**config.mk**
```make
export PLATFORM = ihp-sg13g2
export DESIGN_NAME = lsu_rmw
export DESIGN_NICKNAME = d
export VERILOG_FILES = /design/src/rtl/lsu_pkg.sv /design/src/rtl/lsu_align.sv /design/src/rtl/lsu_rmw.sv
export SDC_FILE = /design/constraint.sdc
export NUM_CORES = 1
export LEC_CHECK = 0
export BUFFER_PORTS_ARGS = -buffer_cell sg13g2_buf_2
export CAP_MARGIN = 20
export CORE_ASPECT_RATIO = 1.5
export CORE_MARGIN = 17
export CORE_UTILIZATION = 28
export CTS_CLUSTER_DIAMETER = 80
export CTS_CLUSTER_SIZE = 4
export DETAILED_ROUTE_END_ITERATION = 7
export SLEW_MARGIN = 20
export SYNTH_ARGS = -nofsm -noshare
export SYNTH_HDL_FRONTEND = slang
export SYNTH_SLANG_ARGS = --single-unit
```
**constraint.sdc**
```tcl
create_clock -name clk -period 3.4 [get_ports clk]
set_clock_uncertainty 0.2 [all_clocks]
set_input_delay 0.68 -clock clk [delete_from_list [all_inputs] [get_ports clk]]
set_output_delay 0.68 -clock clk [all_outputs]
set_load 0.02 [all_outputs]
```
**src/rtl/lsu_pkg.sv**
```systemverilog
// Shared types and helpers for the read-modify-write load/store unit.
package lsu_pkg;

   localparam int LSU_WIDTH = 32;
   localparam int BYTES     = LSU_WIDTH / 8;

   typedef enum logic [1:0] {
      SZ_BYTE = 2'd0,
      SZ_HALF = 2'd1,
      SZ_WORD = 2'd2,
      SZ_ILL  = 2'd3
   } size_e;

   typedef enum logic [1:0] {
      IDLE  = 2'd0,
      READ  = 2'd1,
      WRITE = 2'd2,
      RESP  = 2'd3
   } state_e;

   // Natural-alignment test only; the illegal size is screened separately.
   function automatic logic misaligned(input size_e size, input logic [1:0] offset);
      case (size)
         SZ_HALF: return offset[0];
         SZ_WORD: return (offset != 2'b00);
         default: return 1'b0;
      endcase
   endfunction

endpackage

```
**src/rtl/lsu_align.sv**
```systemverilog
// Lane steering: load extraction/extension and sub-word store merge (combinational).
module lsu_align
   import lsu_pkg::*;
#(
   parameter int WIDTH = 32
) (
   input  logic [WIDTH-1:0]         i_word,
   input  logic [$clog2(BYTES)-1:0] i_offset,
   input  size_e                    i_size,
   input  logic                     i_signed,
   input  logic [WIDTH-1:0]         i_wdata,
   output logic [WIDTH-1:0]         o_load,
   output logic [WIDTH-1:0]         o_merged
);

   logic [$clog2(BYTES)+2:0] w_shamt;
   logic [WIDTH-1:0]         w_lane;
   logic [WIDTH-1:0]         w_mask;
   logic [WIDTH-1:0]         w_ins;

   assign w_shamt = {i_offset, 3'b000};
   assign w_lane  = i_word >> w_shamt;
   assign w_ins   = i_wdata << w_shamt;

   always_comb begin
      o_load = i_word;
      w_mask = '1;
      case (i_size)
         SZ_BYTE: begin
            o_load = {{(WIDTH-8){i_signed & w_lane[7]}}, w_lane[7:0]};
            w_mask = WIDTH'(8'hFF) << w_shamt;
         end
         SZ_HALF: begin
            o_load = {{(WIDTH-16){i_signed & w_lane[15]}}, w_lane[15:0]};
            w_mask = WIDTH'(16'hFFFF) << w_shamt;
         end
         default: ;
      endcase
      o_merged = (i_word & ~w_mask) | (w_ins & w_mask);
   end

endmodule

```
**src/rtl/lsu_rmw.sv**
```systemverilog
// Load/store unit in front of a word-only memory; sub-word stores run as read-modify-write.
// Optional LSU_PERF_CNT_EN adds saturating load/store/error response counters.
module lsu_rmw
   import lsu_pkg::*;
#(
   parameter int WIDTH  = 32,
   parameter int ADDR_W = 5
) (
   input  logic              clk,
   input  logic              rst_n,
   input  logic              req_valid,
   output logic              req_ready,
   input  logic              req_we,
   input  logic [1:0]        req_size,
   input  logic              req_signed,
   input  logic [ADDR_W+1:0] req_addr,
   input  logic [WIDTH-1:0]  req_wdata,
   output logic              resp_valid,
   input  logic              resp_ready,
   output logic [WIDTH-1:0]  resp_rdata,
   output logic              resp_err,
   output logic              mem_cs,
   output logic              mem_we,
   output logic [ADDR_W-1:0] mem_addr,
   output logic [WIDTH-1:0]  mem_wd,
   input  logic [WIDTH-1:0]  mem_rd
`ifdef LSU_PERF_CNT_EN
   ,
   output logic [15:0]       cnt_load,
   output logic [15:0]       cnt_store,
   output logic [15:0]       cnt_err
`endif
);

   state_e            r_state;
   state_e            w_next;
   logic              w_accept;
   logic              w_req_err;
   logic              r_we;
   size_e             r_size;
   logic              r_signed;
   logic [ADDR_W+1:0] r_addr;
   logic [WIDTH-1:0]  r_wdata;
   logic [WIDTH-1:0]  r_merged;
   logic [WIDTH-1:0]  r_rdata;
   logic              r_err;
   logic [WIDTH-1:0]  w_load;
   logic [WIDTH-1:0]  w_merged;

   assign w_req_err = misaligned(size_e'(req_size), req_addr[1:0]) || (size_e'(req_size) == SZ_ILL);

   always_ff @(posedge clk or negedge rst_n) begin
      if (!rst_n) r_state <= IDLE;
      else        r_state <= w_next;
   end

   // Memory strobes come from the state register alone, so an async reset kills them at once.
   always_comb begin
      w_next    = r_state;
      w_accept  = 1'b0;
      req_ready = 1'b0;
      resp_valid = 1'b0;
      mem_cs    = 1'b0;
      mem_we    = 1'b0;
      mem_addr  = '0;
      mem_wd    = '0;
      case (r_state)
         IDLE: begin
            req_ready = 1'b1;
            if (req_valid) begin
               w_accept = 1'b1;
               if (w_req_err)                                    w_next = RESP;
               else if (req_we && size_e'(req_size) == SZ_WORD)  w_next = WRITE;
               else                                              w_next = READ;
            end
         end
         READ: begin
            mem_cs   = 1'b1;
            mem_addr = r_addr[ADDR_W+1:2];
            w_next   = r_we ? WRITE : RESP;
         end
         WRITE: begin
            mem_cs   = 1'b1;
            mem_we   = 1'b1;
            mem_addr = r_addr[ADDR_W+1:2];
            mem_wd   = (r_size == SZ_WORD) ? r_wdata : r_merged;
            w_next   = RESP;
         end
         RESP: begin
            resp_valid = 1'b1;
            if (resp_ready) w_next = IDLE;
         end
         default: w_next = IDLE;
      endcase
   end

   assign resp_rdata = r_rdata;
   assign resp_err   = r_err;

   lsu_align #(.WIDTH(WIDTH)) u_align (
      .i_word   (mem_rd),
      .i_offset (r_addr[1:0]),
      .i_size   (r_size),
      .i_signed (r_signed),
      .i_wdata  (r_wdata),
      .o_load   (w_load),
      .o_merged (w_merged)
   );

   always_ff @(posedge clk or negedge rst_n) begin
      if (!rst_n) begin
         r_we     <= 1'b0;
         r_size   <= SZ_BYTE;
         r_signed <= 1'b0;
         r_addr   <= '0;
         r_wdata  <= '0;
         r_merged <= '0;
         r_rdata  <= '0;
         r_err    <= 1'b0;
      end else if (w_accept) begin
         r_we     <= req_we;
         r_size   <= size_e'(req_size);
         r_signed <= req_signed;
         r_addr   <= req_addr;
         r_wdata  <= req_wdata;
         r_rdata  <= '0;
         r_err    <= w_req_err;
      end else if (r_state == READ) begin
         if (r_we) r_merged <= w_merged;
         else      r_rdata  <= w_load;
      end
   end

`ifdef LSU_PERF_CNT_EN
   logic w_enter_resp;
   assign w_enter_resp = (w_next == RESP) && (r_state != RESP);

   always_ff @(posedge clk or negedge rst_n) begin
      if (!rst_n) begin
         cnt_load  <= '0;
         cnt_store <= '0;
         cnt_err   <= '0;
      end else if (w_enter_resp) begin
         if (r_state == IDLE) begin
            if (cnt_err != 16'hFFFF) cnt_err <= cnt_err + 16'd1;
         end else if (r_we) begin
            if (cnt_store != 16'hFFFF) cnt_store <= cnt_store + 16'd1;
         end else begin
            if (cnt_load != 16'hFFFF) cnt_load <= cnt_load + 16'd1;
         end
      end
   end
`endif

endmodule
```
**ihp-sg13g2_excerpts/config.mk**
```make
# From ihp-sg13g2/config.mk (excerpt)
# The design's config.mk overrides what is set with ?=.
export DONT_USE_CELLS += \
sg13g2_lgcp_1 \
sg13g2_sighold \
sg13g2_slgcp_1 \
sg13g2_dfrbp_2
export MIN_ROUTING_LAYER    ?= Metal2
export MAX_ROUTING_LAYER    ?= Metal5
```
**ihp-sg13g2_excerpts/tech.lef**
```lef
# From ihp-sg13g2/lef/sg13g2_tech.lef (excerpt)
LAYER Metal1
  TYPE ROUTING ;
  DIRECTION HORIZONTAL ;
  PITCH 0.42 ;
  WIDTH 0.16 ;
END Metal1
LAYER Metal2
  TYPE ROUTING ;
  DIRECTION VERTICAL ;
  PITCH 0.48 ;
  WIDTH 0.20 ;
END Metal2
LAYER Metal3
  TYPE ROUTING ;
  DIRECTION HORIZONTAL ;
  PITCH 0.42 ;
  WIDTH 0.20 ;
END Metal3
LAYER Metal4
  TYPE ROUTING ;
  DIRECTION VERTICAL ;
  PITCH 0.48 ;
  WIDTH 0.20 ;
END Metal4
LAYER Metal5
  TYPE ROUTING ;
  DIRECTION HORIZONTAL ;
  PITCH 0.42 ;
  WIDTH 0.20 ;
END Metal5
# From ihp-sg13g2/lef/sg13g2_stdcell.lef (excerpt)
SITE CoreSite
  CLASS CORE ;
  SIZE 0.48 BY 3.78 ;
END CoreSite
```
**ihp-sg13g2_excerpts/setRC.tcl**
```tcl
# From ihp-sg13g2/setRC.tcl (excerpt)
# Resistance in kohm and capacitance in pF, per um of wire. Final timing uses extracted values instead.
set_layer_rc -layer Metal2 -resistance 2.53519E-03 -capacitance 1.69121E-04
set_layer_rc -layer Metal3 -resistance 1.54329E-03 -capacitance 1.82832E-04
set_layer_rc -layer Metal4 -resistance 6.31424E-04 -capacitance 1.66454E-04
set_layer_rc -layer Metal5 -resistance 6.84051E-04 -capacitance 8.57431E-05
set_wire_rc -signal -resistance 2.07259E-03 -capacitance 1.73072E-04
set_wire_rc -clock -resistance 2.48603E-03 -capacitance 1.44812E-04
```
**ihp-sg13g2_excerpts/cells.lib**
```liberty
/* Excerpt of the cell library that the flow read, with its values unchanged. It holds, for a
   selection of cell families, the type with the most instances after synthesis of the first run. It
   also covers part of the worst setup path after synthesis of the first run. Some of that path's
   arcs have their delay table, with only the index points near the path's slews and loads. The
   other tables are samples, cut to their first index points. Everything else is left out. */
/* ihp-sg13g2/lib/sg13g2_stdcell_typ_1p20V_25C.lib */
library (sg13g2_stdcell_typ_1p20V_25C) {
  delay_model : table_lookup;
  capacitive_load_unit (1,pf);
  leakage_power_unit : "1pW";
  time_unit : "1ns";
  voltage_unit : "1V";
  input_threshold_pct_fall : 50;
  input_threshold_pct_rise : 50;
  nom_temperature : 25;
  nom_voltage : 1.2;
  output_threshold_pct_fall : 50;
  output_threshold_pct_rise : 50;
  slew_lower_threshold_pct_fall : 20;
  slew_lower_threshold_pct_rise : 20;
  slew_upper_threshold_pct_fall : 80;
  slew_upper_threshold_pct_rise : 80;
  operating_conditions (sg13g2_stdcell_typ_1p20V_25C) {
    process : 1;
    temperature : 25;
    voltage : 1.2;
  }
  power_lut_template (POWER_7x7ds1) {
    variable_1 : input_transition_time;
    variable_2 : total_output_net_capacitance;
  }
  lu_table_template (TIMING_DELAY_7x7ds1) {
    variable_1 : input_net_transition;
    variable_2 : total_output_net_capacitance;
  }
  power_lut_template (passive_POWER_7x1ds1) {
    variable_1 : input_transition_time;
  }
  cell (sg13g2_a21oi_1) {
    area : 9.072;
    cell_leakage_power : 114.477;
    pin (Y) {
      direction : "output";
      function : "!((A1*A2)+B1)";
      timing () {
        related_pin : "A2";
        timing_sense : negative_unate;
        timing_type : combinational;
        cell_rise (TIMING_DELAY_7x7ds1) {
          index_1 ("0.0186, 0.0966, 0.174");
          index_2 ("0.001, 0.0234");
          values ( \
            "0.0549455, 0.186451", \
            "0.0831245, 0.219637", \
            "0.100136, 0.247476" \
          );
        }
      }
    }
    pin (A1) {
      direction : "input";
      capacitance : 0.00301392;
    }
    pin (A2) {
      direction : "input";
      capacitance : 0.00304949;
    }
    pin (B1) {
      direction : "input";
      capacitance : 0.00287829;
    }
  }
  cell (sg13g2_buf_2) {
    area : 9.072;
    pin (X) {
      direction : "output";
      function : "A";
      timing () {
        related_pin : "A";
        timing_sense : positive_unate;
        timing_type : combinational;
        cell_rise (TIMING_DELAY_7x7ds1) {
          index_1 ("0.0186, 0.0966, 0.174");
          index_2 ("0.001, 0.0468");
          values ( \
            "0.0560683, 0.126202", \
            "0.0935084, 0.164723", \
            "0.117733, 0.190429" \
          );
        }
      }
    }
    pin (A) {
      direction : "input";
      capacitance : 0.00261926;
    }
  }
  cell (sg13g2_buf_4) {
    area : 14.5152;
    pin (X) {
      direction : "output";
      function : "A";
      timing () {
        related_pin : "A";
        timing_sense : positive_unate;
        timing_type : combinational;
        cell_rise (TIMING_DELAY_7x7ds1) {
          index_1 ("0.0186, 0.0966, 0.174");
          index_2 ("0.001, 0.0936, 0.156");
          values ( \
            "0.0708627, 0.146472, 0.190494", \
            "0.112562, 0.189354, 0.233147", \
            "0.142069, 0.221334, 0.264958" \
          );
        }
      }
    }
    pin (A) {
      direction : "input";
      capacitance : 0.00370215;
    }
  }
  cell (sg13g2_buf_8) {
    area : 23.5872;
    pin (X) {
      direction : "output";
      function : "A";
      timing () {
        related_pin : "A";
        timing_sense : positive_unate;
        timing_type : combinational;
        cell_rise (TIMING_DELAY_7x7ds1) {
          index_1 ("0.0186, 0.0966, 0.174");
          index_2 ("0.001, 0.1872");
          values ( \
            "0.0558704, 0.128711", \
            "0.0936785, 0.167695", \
            "0.118276, 0.194256" \
          );
        }
      }
    }
    pin (A) {
      direction : "input";
      capacitance : 0.00856578;
    }
  }
  cell (sg13g2_dfrbpq_1) {
    area : 48.9888;
    cell_leakage_power : 510.516;
    pin (Q) {
      direction : "output";
      function : "IQ";
      timing () {
        related_pin : "CLK";
        timing_sense : non_unate;
        timing_type : rising_edge;
        cell_rise (TIMING_DELAY_7x7ds1) {
          index_1 ("0.0186, 0.0966");
          index_2 ("0.001, 0.0234, 0.039");
          values ( \
            "0.156312, 0.221556, 0.264872", \
            "0.193883, 0.259702, 0.303134" \
          );
        }
      }
    }
    pin (CLK) {
      direction : "input";
      capacitance : 0.00276968;
      internal_power () {
        rise_power (passive_POWER_7x1ds1) {
          index_1 ("0.0186, 0.0966, 0.174");
          values ( \
            "0.0110468, 0.0106605, 0.0106869" \
          );
        }
      }
    }
    pin (D) {
      direction : "input";
      capacitance : 0.00141962;
    }
    pin (RESET_B) {
      direction : "input";
      capacitance : 0.00508666;
    }
    ff (IQ,IQN) {
      clear : "RESET_B'";
      clocked_on : "CLK";
      next_state : "D";
    }
  }
  cell (sg13g2_mux2_1) {
    area : 18.144;
    cell_leakage_power : 246.339;
    pin (X) {
      direction : "output";
      function : "(!S*A0)+(S*A1)";
      internal_power () {
        related_pin : "S";
        rise_power (POWER_7x7ds1) {
          index_1 ("0.0186, 0.0966");
          index_2 ("0.001, 0.0234, 0.039");
          values ( \
            "0.00907677, 0.00945737, 0.00948487", \
            "0.00898543, 0.00934673, 0.00940513" \
          );
        }
      }
    }
    pin (A0) {
      direction : "input";
      capacitance : 0.00278055;
    }
    pin (A1) {
      direction : "input";
      capacitance : 0.00288461;
    }
    pin (S) {
      direction : "input";
      capacitance : 0.00505031;
    }
  }
  cell (sg13g2_nand2_1) {
    area : 7.2576;
    cell_leakage_power : 81.2456;
    pin (Y) {
      direction : "output";
      function : "!(A*B)";
      timing () {
        related_pin : "B";
        timing_sense : negative_unate;
        timing_type : combinational;
        cell_fall (TIMING_DELAY_7x7ds1) {
          index_1 ("0.0186, 0.0966, 0.174");
          index_2 ("0.001, 0.0234");
          values ( \
            "0.0350609, 0.128175", \
            "0.0596944, 0.16506", \
            "0.0739712, 0.196359" \
          );
        }
      }
    }
    pin (A) {
      direction : "input";
      capacitance : 0.00288593;
    }
    pin (B) {
      direction : "input";
      capacitance : 0.00297812;
    }
  }
  cell (sg13g2_nand2b_1) {
    area : 9.072;
    pin (Y) {
      direction : "output";
      function : "!(!A_N*B)";
      timing () {
        related_pin : "A_N";
        timing_sense : positive_unate;
        timing_type : combinational;
        cell_rise (TIMING_DELAY_7x7ds1) {
          index_1 ("0.0186, 0.0966, 0.174");
          index_2 ("0.001, 0.0234");
          values ( \
            "0.0520899, 0.117563", \
            "0.0854411, 0.151485", \
            "0.106475, 0.173123" \
          );
        }
      }
    }
    pin (A_N) {
      direction : "input";
      capacitance : 0.00224218;
    }
    pin (B) {
      direction : "input";
      capacitance : 0.00302537;
    }
  }
}
```
# Word level (Yosys, flattened, before mapping)
# Index checks and enable logic that the tools add are counted.
[totals]
ff_bits = 110
input_bits = 79
out_inout_bits = 74
word_cells = 62
[classes]
eq_ne = 11
n_shift = 4
muxes = 21
n_bitwise = 7
reduce_logical = 10
[ops]
columns = ["op", "count"]
rows = [
  ["$mux W32", 5],
  ["$pmux W32 S2", 2],
  ["$and A32 B32 Y32", 2],
  ["$not A32 Y32", 1],
  ["$or A32 B32 Y32", 1],
  ["$shl A16 B5 Y32 const A", 1],
  ["$shl A32 B5 Y32", 1],
  ["$shl A8 B5 Y32 const A", 1],
  ["$shr A32 B5 Y16", 1],
  ["$eq A2 B2 Y1 const B", 5],
  ["$mux W2", 4],
  ["$pmux W2 S4", 1],
  ["$mux W1", 7],
  ["$eq A2 B1 Y1 const B", 3],
  ["$ne A2 B2 Y1 const B", 3],
  ["$mux W5", 1],
  ["$logic_not A2 Y1", 2],
  ["$reduce_and A2 Y1", 2],
  ["$reduce_bool A2 Y1", 2],
  ["$reduce_and A3 Y1", 1],
  ["$and A1 B1 Y1", 2],
  ["$pmux W1 S2", 1],
  ["$reduce_or A2 Y1", 1],
  ["$logic_and A1 B1 Y1", 1],
  ["2 further kinds", 2],
]

# Logic depth before layout (Yosys ltp)
# Gate-level depths: netlist of the first run.
[depth]
depth_word = 6
depth_mapped = 8
mapped_depth_nobuf = 4

# Hierarchy
# A second synthesis of the first run with hierarchy kept.
[unflattened]
hier_cells = 665
hier_area_um2 = 11814.2
[by_module_without_submodules]
columns = ["mod", "n_inst", "cells_per_inst", "area_each_um2", "seq_area_each_um2"]
rows = [
  ["lsu_rmw", 1, 414, 9120.9, 5388.8],
  ["lsu_align", 1, 251, 2693.3, 0.0],
]

# Least setup slack after synthesis of the first run
# Ideal clock, no wire load.
[synth_timing]
path_type = "register to output"
start = "register r_size[0]"
end = "output mem_wd[10]"
arrival_time_ns = 0.847
required_time_ns = 2.520
setup_slack_ns = 1.673
path_stages_with_launch = 8
path_buffers = 4
path_cell_list = "dfrbpq_1 buf_8 buf_4 nand2b_1 buf_2 buf_2 nand2_1 a21oi_1"
[synth_between]
elab_chain_len = 3
[synth_rtl]
columns = ["element", "line", "source"]
rows = [
  ["from (decl)", "lsu_rmw.sv:40", "size_e r_size;"],
  ["from (signal assigned)", "lsu_rmw.sv:122", "r_size <= size_e'(req_size);"],
  ["$eq A2 B2 Y1", "lsu_rmw.sv:86", "mem_wd = (r_size == SZ_WORD) ? r_wdata : r_merged;"],
  ["$mux W32", "lsu_rmw.sv:86", ""],
  ["$mux W32", "lsu_rmw.sv:67", "case (r_state)"],
  ["to (decl)", "lsu_rmw.sv:25", "output logic [WIDTH-1:0] mem_wd,"],
]
# No other way between the ends.

# Worst setup path in the final report of the first run
[layout_timing]
start = "register r_size[1]"
end = "output mem_wd[17]"
# Same word-level chain as after synthesis.

# Use of the excerpt's cells after synthesis of the first run
[synth_cell_usage]
columns = ["lib_cell", "count", "total_area_um2"]
rows = [
  ["dfrbpq_1", 110, 5388.8],
  ["nand2_1", 108, 783.8],
  ["mux2_1", 92, 1669.2],
  ["a21oi_1", 73, 662.3],
  ["buf_2", 25, 226.8],
  ["nand2b_1", 25, 226.8],
  ["buf_4", 14, 203.2],
  ["buf_8", 9, 212.3],
  ["other types (27)", 202, 2310.7],
  ["all cells", 658, 11683.9],
]

# Slew, load and delay along the worst setup path after synthesis of the first run
# Ideal clock, no wire load.
[synth_path_start]
path_type = "register to output"
launch_clock_arrival_ns = 0.0000
[synth_arcs]
columns = ["lib_cell", "arc", "edges", "input_transition_ns", "fanout", "output_load_pF", "cell_delay_ns"]
rows = [
  ["dfrbpq_1", "CLK to Q", "rise to rise", 0.0000, 1, 0.0087, 0.1698],
  ["buf_8", "A to X", "rise to rise", 0.0467, 6, 0.0206, 0.0772],
  ["buf_4", "A to X", "rise to rise", 0.0251, 10, 0.0330, 0.1005],
  ["nand2b_1", "A_N to Y", "rise to rise", 0.0497, 1, 0.0027, 0.0702],
  ["buf_2", "A to X", "rise to rise", 0.0300, 5, 0.0142, 0.0818],
  ["buf_2", "A to X", "rise to rise", 0.0410, 10, 0.0310, 0.1129],
  ["nand2_1", "B to Y", "rise to fall", 0.0737, 1, 0.0030, 0.0616],
  ["a21oi_1", "A2 to Y", "fall to rise", 0.0357, 1, 0.0200, 0.1736],
]
[synth_path_end]
arrival_time_ns = 0.8475
required_time_ns = 2.5200
setup_slack_ns = 1.6725

==> out/metrics.yaml, run 1 <==
outcome:
  status: "finished with violations"
  violations: "fanout limit"
clocking:
  cts_buffers: 17
  clk_pin_slew_ns: 0.03
  hold_buffers: 0
  cts_resized: 0
  clockRootBuffer: "buf_8"
  tritoncts: "built"
  clk_latency_ns: 0.32
  clk_path_buf_depth: 2
  cts.htree.levels: 4
  cts_setup_buffers: 0
  cts_sinks: 110
yosys:
  syn-num-nets: 737
  ys_seq_area_share_pct: 46.1
  synth_area_leaders: "dfrbpq_1 (46%), mux2_1 (14%), nand2_1 (6.7%), a21oi_1 (5.7%), o21ai_1 (2.9%)"
  synth_most_common_cell: "dfrbpq_1"
  avgSynthCellArea_um2: 17.8
  ys_ff_latch: 110
  synth_top_area_share_pct: 46.1
  netlist-cell-type-count: 35
  syn_area_um2: 11700
  synthFlopType: "dfrbpq_1"
  syn_inst: 658
  synthTopCellsByCount: "dfrbpq_1 (110), nand2_1 (108), mux2_1 (92), a21oi_1 (73), o21ai_1 (37)"
  synth.largest_area_cell: "dfrbpq_1"
  ys_warn_count: 1
power:
  power_uw: 6670
  peakVddDrop_uv: 5220
  p_per_area_nw_per_um2: 490
  p_leak_uw: 1.78
placement:
  place_hpwl_mm: 26.8
  port_buffers: 152
  gp_congestion: 0.542
routing:
  drt_iter0_markers: 334
  wl_per_cell_um: 38.5
  ant_nets: 0
  dr_total_vias: 5647
  routed_wl_mm: 32.8
  avgViaCountPerCell: 6.63
  drc: 0
  dr.pass1.iters: 5
global_route:
  grt_max_degree: 17
  grt_use_total_pct: 7.64
  first_global_vias: 5762
  grt_pass1_wl_mm: 46.7
  antenna_found_initial: 0
  grt_overflow_total: 0
cells_and_area:
  fin_util_pct: 33.4
  areaGrowthSynthToFinish_pct: 16.6
  drive_above_1_share_pct: 22.5
  nNetsFinal: 931
  diodes: 0
die:
  num_rows: 65
  dieWidth_um: 201
  ios: 153
  n_tap_cell: 0
  die_h_um: 284
  dieArea_um2: 57100
  initial_core_util_pct: 28.6
  core-area_um2: 40800
timing:
  fin_crit_sh_pct: 68.6
  finalSetupViolations: 0
  maxSlewViolCount: 0
  fin_crit_ns: 2.33
  drv_fanout: 1
  grt_setup_unrepaired: "false"
  max_freq_mhz: 429
  setup_tns_ns: 0
  hold_violations: 0
  max_slew.worst_pin.slew_ns: 0.674
  maxSlewHeadroom_pct: 73.1
critical_path:
  regToRegStartpoint: "r_addr[1]$_DFFE_PN0P_"
  cpMostUsedCell: "buf_1"
  crit_arrival_ns: 1.45
  worst-r2r-cell-count: 8
  crit_type: "register to output port"
  slowest_stage: "dfrbpq_1"
  endpoint_kind: "output port"
  crit_required_ns: 2.52
  path_cells: "inv_4 > nor2_2 > buf_1 > buf_1 > nand2_1 > a21oi_1 > buf_2"
  cp_slowest_stage_delay_ns: 0.28
  critPathMaxFanout: 8
  rrSetupSlack_ns: 1.53
  critPathLaunchType: "register"
  r2r_end: "resp_rdata[11]$_DFFE_PN0P_"
run:
  cap_violations: 0
hold_path:
  hold_end: "r_merged[0]$_DFFE_PN0P_"
  hp-start: "r_merged[0]$_DFFE_PN0P_"
  min_path_type: "register to register"
  hold_depth: 2
-- report_power, final --
part / internal (uW) / switching [uW]
clock: 708 / 374
sequential: 2600 / 414
combinational: 1180 / 1380
-- layout by cell type, fill, tap and decap left out, types with 2 or more instances in the layout --
cell type,instances
buf_2,152
dfrbpq_1,110
nand2_1,108
mux2_1,92
buf_1,81
a21oi_1,73
o21ai_1,37
nand2b_1,25
a221oi_1,23
a22oi_1,23
inv_1,19
and2_1,17
buf_16,16
nor2_1,10
nand2_2,10
nor3_1,8
mux4_1,8
or2_1,7
nor2_2,6
nor2b_1,5
a21o_1,4
nand3_1,4
nor2b_2,2
nand4_1,2
-- worst max-delay path: cells and delay by family (launching register included) --
| kind | cells | cell delay (ns) |
|---|---|---|
| AOI/OAI and AO/OA | 1 | 0.10 |
| buffers and inverters | 4 | 0.58 |
| DFF | 1 | 0.28 |
| and+or+nand+nor | 2 | 0.20 |
-- worst max path at each step --
stage,slack (ns),start,end,cells past startpoint
after floorplan,1.67,r_size[0]$_DFFE_PN0P_,mem_wd[10],7
after global placement,1.39,r_size[1]$_DFFE_PN0P_,mem_wd[16],7
after detailed placement,1.37,r_size[1]$_DFFE_PN0P_,mem_wd[17],7
after CTS,1.05,r_size[1]$_DFFE_PN0P_,mem_wd[17],7
after global routing,0.96,r_size[1]$_DFFE_PN0P_,mem_wd[3],7
final,1.07,r_size[1]$_DFFE_PN0P_,mem_wd[17],7
-- flip-flops by register name, summed over array words and instances (netlist names) --
signal / count
r_size: 2
r_wdata: 32
r_signed: 1
r_we: 1
r_merged: 32
r_state: 2
resp_rdata: 32
resp_err: 1
r_addr: 7
-- per-stage QoR --
stage	hold WS (ns)	instance area, um2	instances	worst slack, ns
floorplan	0.0626	11700	658	1.67
global placement	0.0731	12900	833	1.39
detailed placement	0.0759	12900	833	1.37
CTS	0.0844	13600	852	1.05
global route	0.101	13600	852	0.964
finish	0.0836	13600	852	1.07
-- logic make-up after synthesis --
family          share of synthesized area (%)
flops                                    46.1
simple gates                             15.1
compound gates                           14.1
buf+inv                                  7.66
mux                                      17.1
-- area by class of cell --
| cell class | count | area [um2] |
|---|---|---|
| inverter | 18 | 103 |
| multi-input combinational | 472 | 5400 |
| clock inverter | 2 | 10.9 |
| fill | 2659 | 27200 |
| timing repair buffer | 233 | 1970 |
| sequential | 110 | 5390 |
| clock buffer | 17 | 749 |
-- routing by layer --
metal | global-route usage [%] | wire, um
Metal5 | 0 | 0
Metal4 | 0.289 | 1450
Metal3 | 12.0 | 14400
Metal2 | 18.9 | 16900
(Power assumes the default switching activity.)
==> inputs of run 2 (changes only) <==
ABC_AREA = 1   (was not set)
clock period = 1.9 ns   (was 3.4 ns; I/O delays follow)
==> out/metrics.yaml, run 2 <==
die:
  ios: 153  # unchanged
  dieArea_um2: 56300  # -1.3%
  num_rows: 65  # unchanged
  core-area_um2: 40600  # -0.58%
  initial_core_util_pct: 28.4  # -0.28 points
  n_tap_cell: 0  # unchanged
  dieWidth_um: 200  # -0.64%
  die_h_um: 282  # -0.68%
global_route:
  grt_max_degree: 17  # unchanged
  grt_overflow_total: 0  # unchanged
  first_global_vias: 6383  # +11%
  antenna_found_initial: 0  # unchanged
  grt_pass1_wl_mm: 47.3  # +1.3%
  grt_use_total_pct: 7.65  # +0.014 points
timing:
  setup_tns_ns: 0  # unchanged
  max_freq_mhz: 550
  fin_crit_ns: 1.82
  hold_violations: 0  # unchanged
  maxSlewHeadroom_pct: 89.2  # +16 points
  grt_setup_unrepaired: "false"
  maxSlewViolCount: 0  # unchanged
  fin_crit_sh_pct: 95.8
  whs_ns: 0.0530  # -0.0307 ns
  drv_fanout: 1  # unchanged
  max_slew.worst_pin.slew_ns: 0.270  # -0.404 ns
  finalSetupViolations: 0  # unchanged
yosys:
  synth_top_area_share_pct: 46.8  # +0.72 points
  syn_area_um2: 11500  # -1.5%
  avgSynthCellArea_um2: 13.7  # -23%
  ys_ff_latch: 110  # unchanged
  synth_area_leaders: "dfrbpq_1 (47%), nand2_1 (12%), o21ai_1 (8.4%), a21oi_1 (8.0%), inv_1 (4.1%)"
  ys_seq_area_share_pct: 46.8  # +0.72 points
  syn-num-nets: 917  # +24%
  syn_inst: 838  # +27%
  synth.largest_area_cell: "dfrbpq_1"
  netlist-cell-type-count: 26  # -26%
  synth_most_common_cell: "nand2_1"
  synthTopCellsByCount: "nand2_1 (183), dfrbpq_1 (110), o21ai_1 (106), a21oi_1 (102), inv_1 (86)"
  ys_warn_count: 1  # unchanged
  synthFlopType: "dfrbpq_1"
placement:
  port_buffers: 152  # unchanged
  place_hpwl_mm: 27.1  # +1.4%
  gp_congestion: 0.505  # -6.8%
  placed_area_um2: 13100  # +1.9%
clocking:
  clk_latency_ns: 0.30  # -0.02 ns
  cts.htree.levels: 4  # unchanged
  cts_buffers: 17  # unchanged
  cts_sinks: 110  # unchanged
  clockRootBuffer: "buf_8"
  tritoncts: "built"
  clk_pin_slew_ns: 0.03  # about the same
  hold_buffers: 0  # unchanged
  clk_path_buf_depth: 2  # unchanged
critical_path:
  path_cells: "inv_4 > nor2_2 > buf_4 > buf_4 > buf_8 > o21ai_1 > a21oi_1 > buf_2"
  cp_slowest_stage_delay_ns: 0.19  # -0.09 ns
  slowest_stage: "dfrbpq_2"
  cpMostUsedCell: "buf_4"
  critPathMaxFanout: 7  # -1
  path_buf_inv: 5  # +1
  endpoint_kind: "output port"
  crit_type: "register to output port"
  crit_arrival_ns: 1.24  # -0.21 ns
  crit_required_ns: 1.32  # -1.20 ns
  path_delay_family: "buffers and inverters"
  critPathLaunchType: "register"
routing:
  avgViaCountPerCell: 6.13  # -7.5%
  dr_total_vias: 6495  # +15%
  ant_nets: 0  # unchanged
  dr.pass1.iters: 5  # unchanged
  routed_wl_mm: 32.5  # -1.1%
  metal2_length_mm: 16.9  # -0.40%
  metal3_length_mm: 13.8  # -4.3%
  wl_per_cell_um: 30.7  # -20%
  wl_metal4_mm: 1.74  # +20%
  drc: 0  # unchanged
  drt_iter0_markers: 471  # +41%
cells_and_area:
  areaGrowthSynthToFinish_pct: 21.2
  nNetsFinal: 1138  # +22%
  drive_above_1_share_pct: 20.2  # -2.3 points
  mostFrequentLayoutCells: "nand2_1 (183), buf_2 (166), dfrbpq_1 (108)"
  final_common_cell: "nand2_1"
  fin_area_um2: 13900  # +2.4%
  diodes: 0  # unchanged
  fin_util_pct: 34.4  # +0.99 points
  n_fill_cell: 2755  # +3.6%
power:
  pwr-share-seq_pct: 43.5  # -1.8 points
  combPwrFrac_pct: 39.6  # +1.1 points
  p_leak_uw: 1.72  # -3.2%
  internal-power_uw: 7450  # +66%
  clockPowerShare_pct: 16.9  # +0.7 points
  peakVddDrop_uv: 11500  # +120%
  p_per_area_nw_per_um2: 824  # +68%
  switching_power_uw: 4040  # +86%
  swShare_pct: 35.1  # +2.6 points
run:
  cap_violations: 0  # unchanged
outcome:
  violations: "fanout limit"
  status: "finished with violations"
hold_path:
  min_path_type: "input port to register"
## run 2: cell types whose count changed after synthesis, sizes merged, moves of 36 or more
cell / previous run / this run
nand2: 118 / 187
o21ai: 37 / 106
nand3: 4 / 40
inv: 18 / 93
mux2: 93 / 6
nor2: 16 / 59
## run 2: cell families (layout without fill, tap and decap cells)
logic type	Yosys count	in the layout	share of synthesized area (%)
AOI/OAI and AO/OA	242	242	19.6
DFF	110	110	46.8
muxes	6	6	0.946
buffers and inverters	152	373	10.1
and+or+nand+nor	328	328	22.5
## run 2: worst register-to-register path, stage delays in order, from the launching register on
cell	delay (ns)
dfrbpq_1	0.28
buf_1	0.15
nor2_1	0.24
buf_1	0.20
a22oi_1	0.16
nand2_1	0.06
nand2b_1	0.06
nand2_1	0.04
nand2_1	0.05
o21ai_1	0.04
## run 2: what timing repair did
| item | CTS | global route |
|---|---|---|
| hold endpoints to repair | 0 | 0 |
| endpoints found under the setup margin | 25 | 28 |
| setup buffers | 1 | 2 |
| gates resized for setup | 8 | 8 |
| pin swaps | 0 | 1 |
## run 2: through the flow
step	instances	total power, uW	worst slack [ns]
6_report	1059	11500	0.0804
5_1_grt	1059	12200	0.00230
4_1_cts	1057	11500	0.00745
3_5_place_dp	1037	9520	0.138
3_3_place_gp	1037	9480	0.170
2_1_floorplan	838	7860	0.409
## run 2: final timing paths
kind                                       startpoint                    endpoint  slack (ns)  depth (start not counted)
max                             r_size[1]$_DFFE_PN0P_                  mem_wd[16]        0.08                          8
min                                     req_wdata[20]     r_wdata[20]$_DFFE_PN0P_        0.05                          3
max reg2reg                     r_addr[1]$_DFFE_PN0P_  resp_rdata[10]$_DFFE_PN0P_        0.30                          9
min reg2reg                resp_rdata[20]$_DFFE_PN0P_  resp_rdata[20]$_DFFE_PN0P_        0.09                          2
max in group asynchronous                       rst_n    r_merged[21]$_DFFE_PN0P_        0.90                          3
min in group asynchronous                       rst_n    r_merged[23]$_DFFE_PN0P_        0.19                          1
## run 2: final cells by class
| cell class | instances | area (um2) | area share [%] |
|---|---|---|---|
| clock buffer | 17 | 749 | 5.37 |
| clock inverter | 2 | 10.9 | 0.0781 |
| inverter | 93 | 539 | 3.87 |
| multi-input combinational | 576 | 4970 | 35.6 |
| sequential | 110 | 5390 | 38.7 |
| timing repair buffer | 261 | 2280 | 16.4 |
## run 2: layer usage
metal	part of all wire, %	track usage, %
Metal5	0.14	0
Metal4	5.4	0.162
Metal3	43	11.6
Metal2	52	19.7
## run 2: power groups by stage
stage          registers [uW]  logic [uW]  clock network [uW]
6_report                 5000        4550                1940
5_1_grt                  5090        5090                2050
4_1_cts                  5000        4550                1970
3_5_place_dp             5020        4490                   0
3_3_place_gp             5020        4460                   0
2_1_floorplan            4960        2900                   0
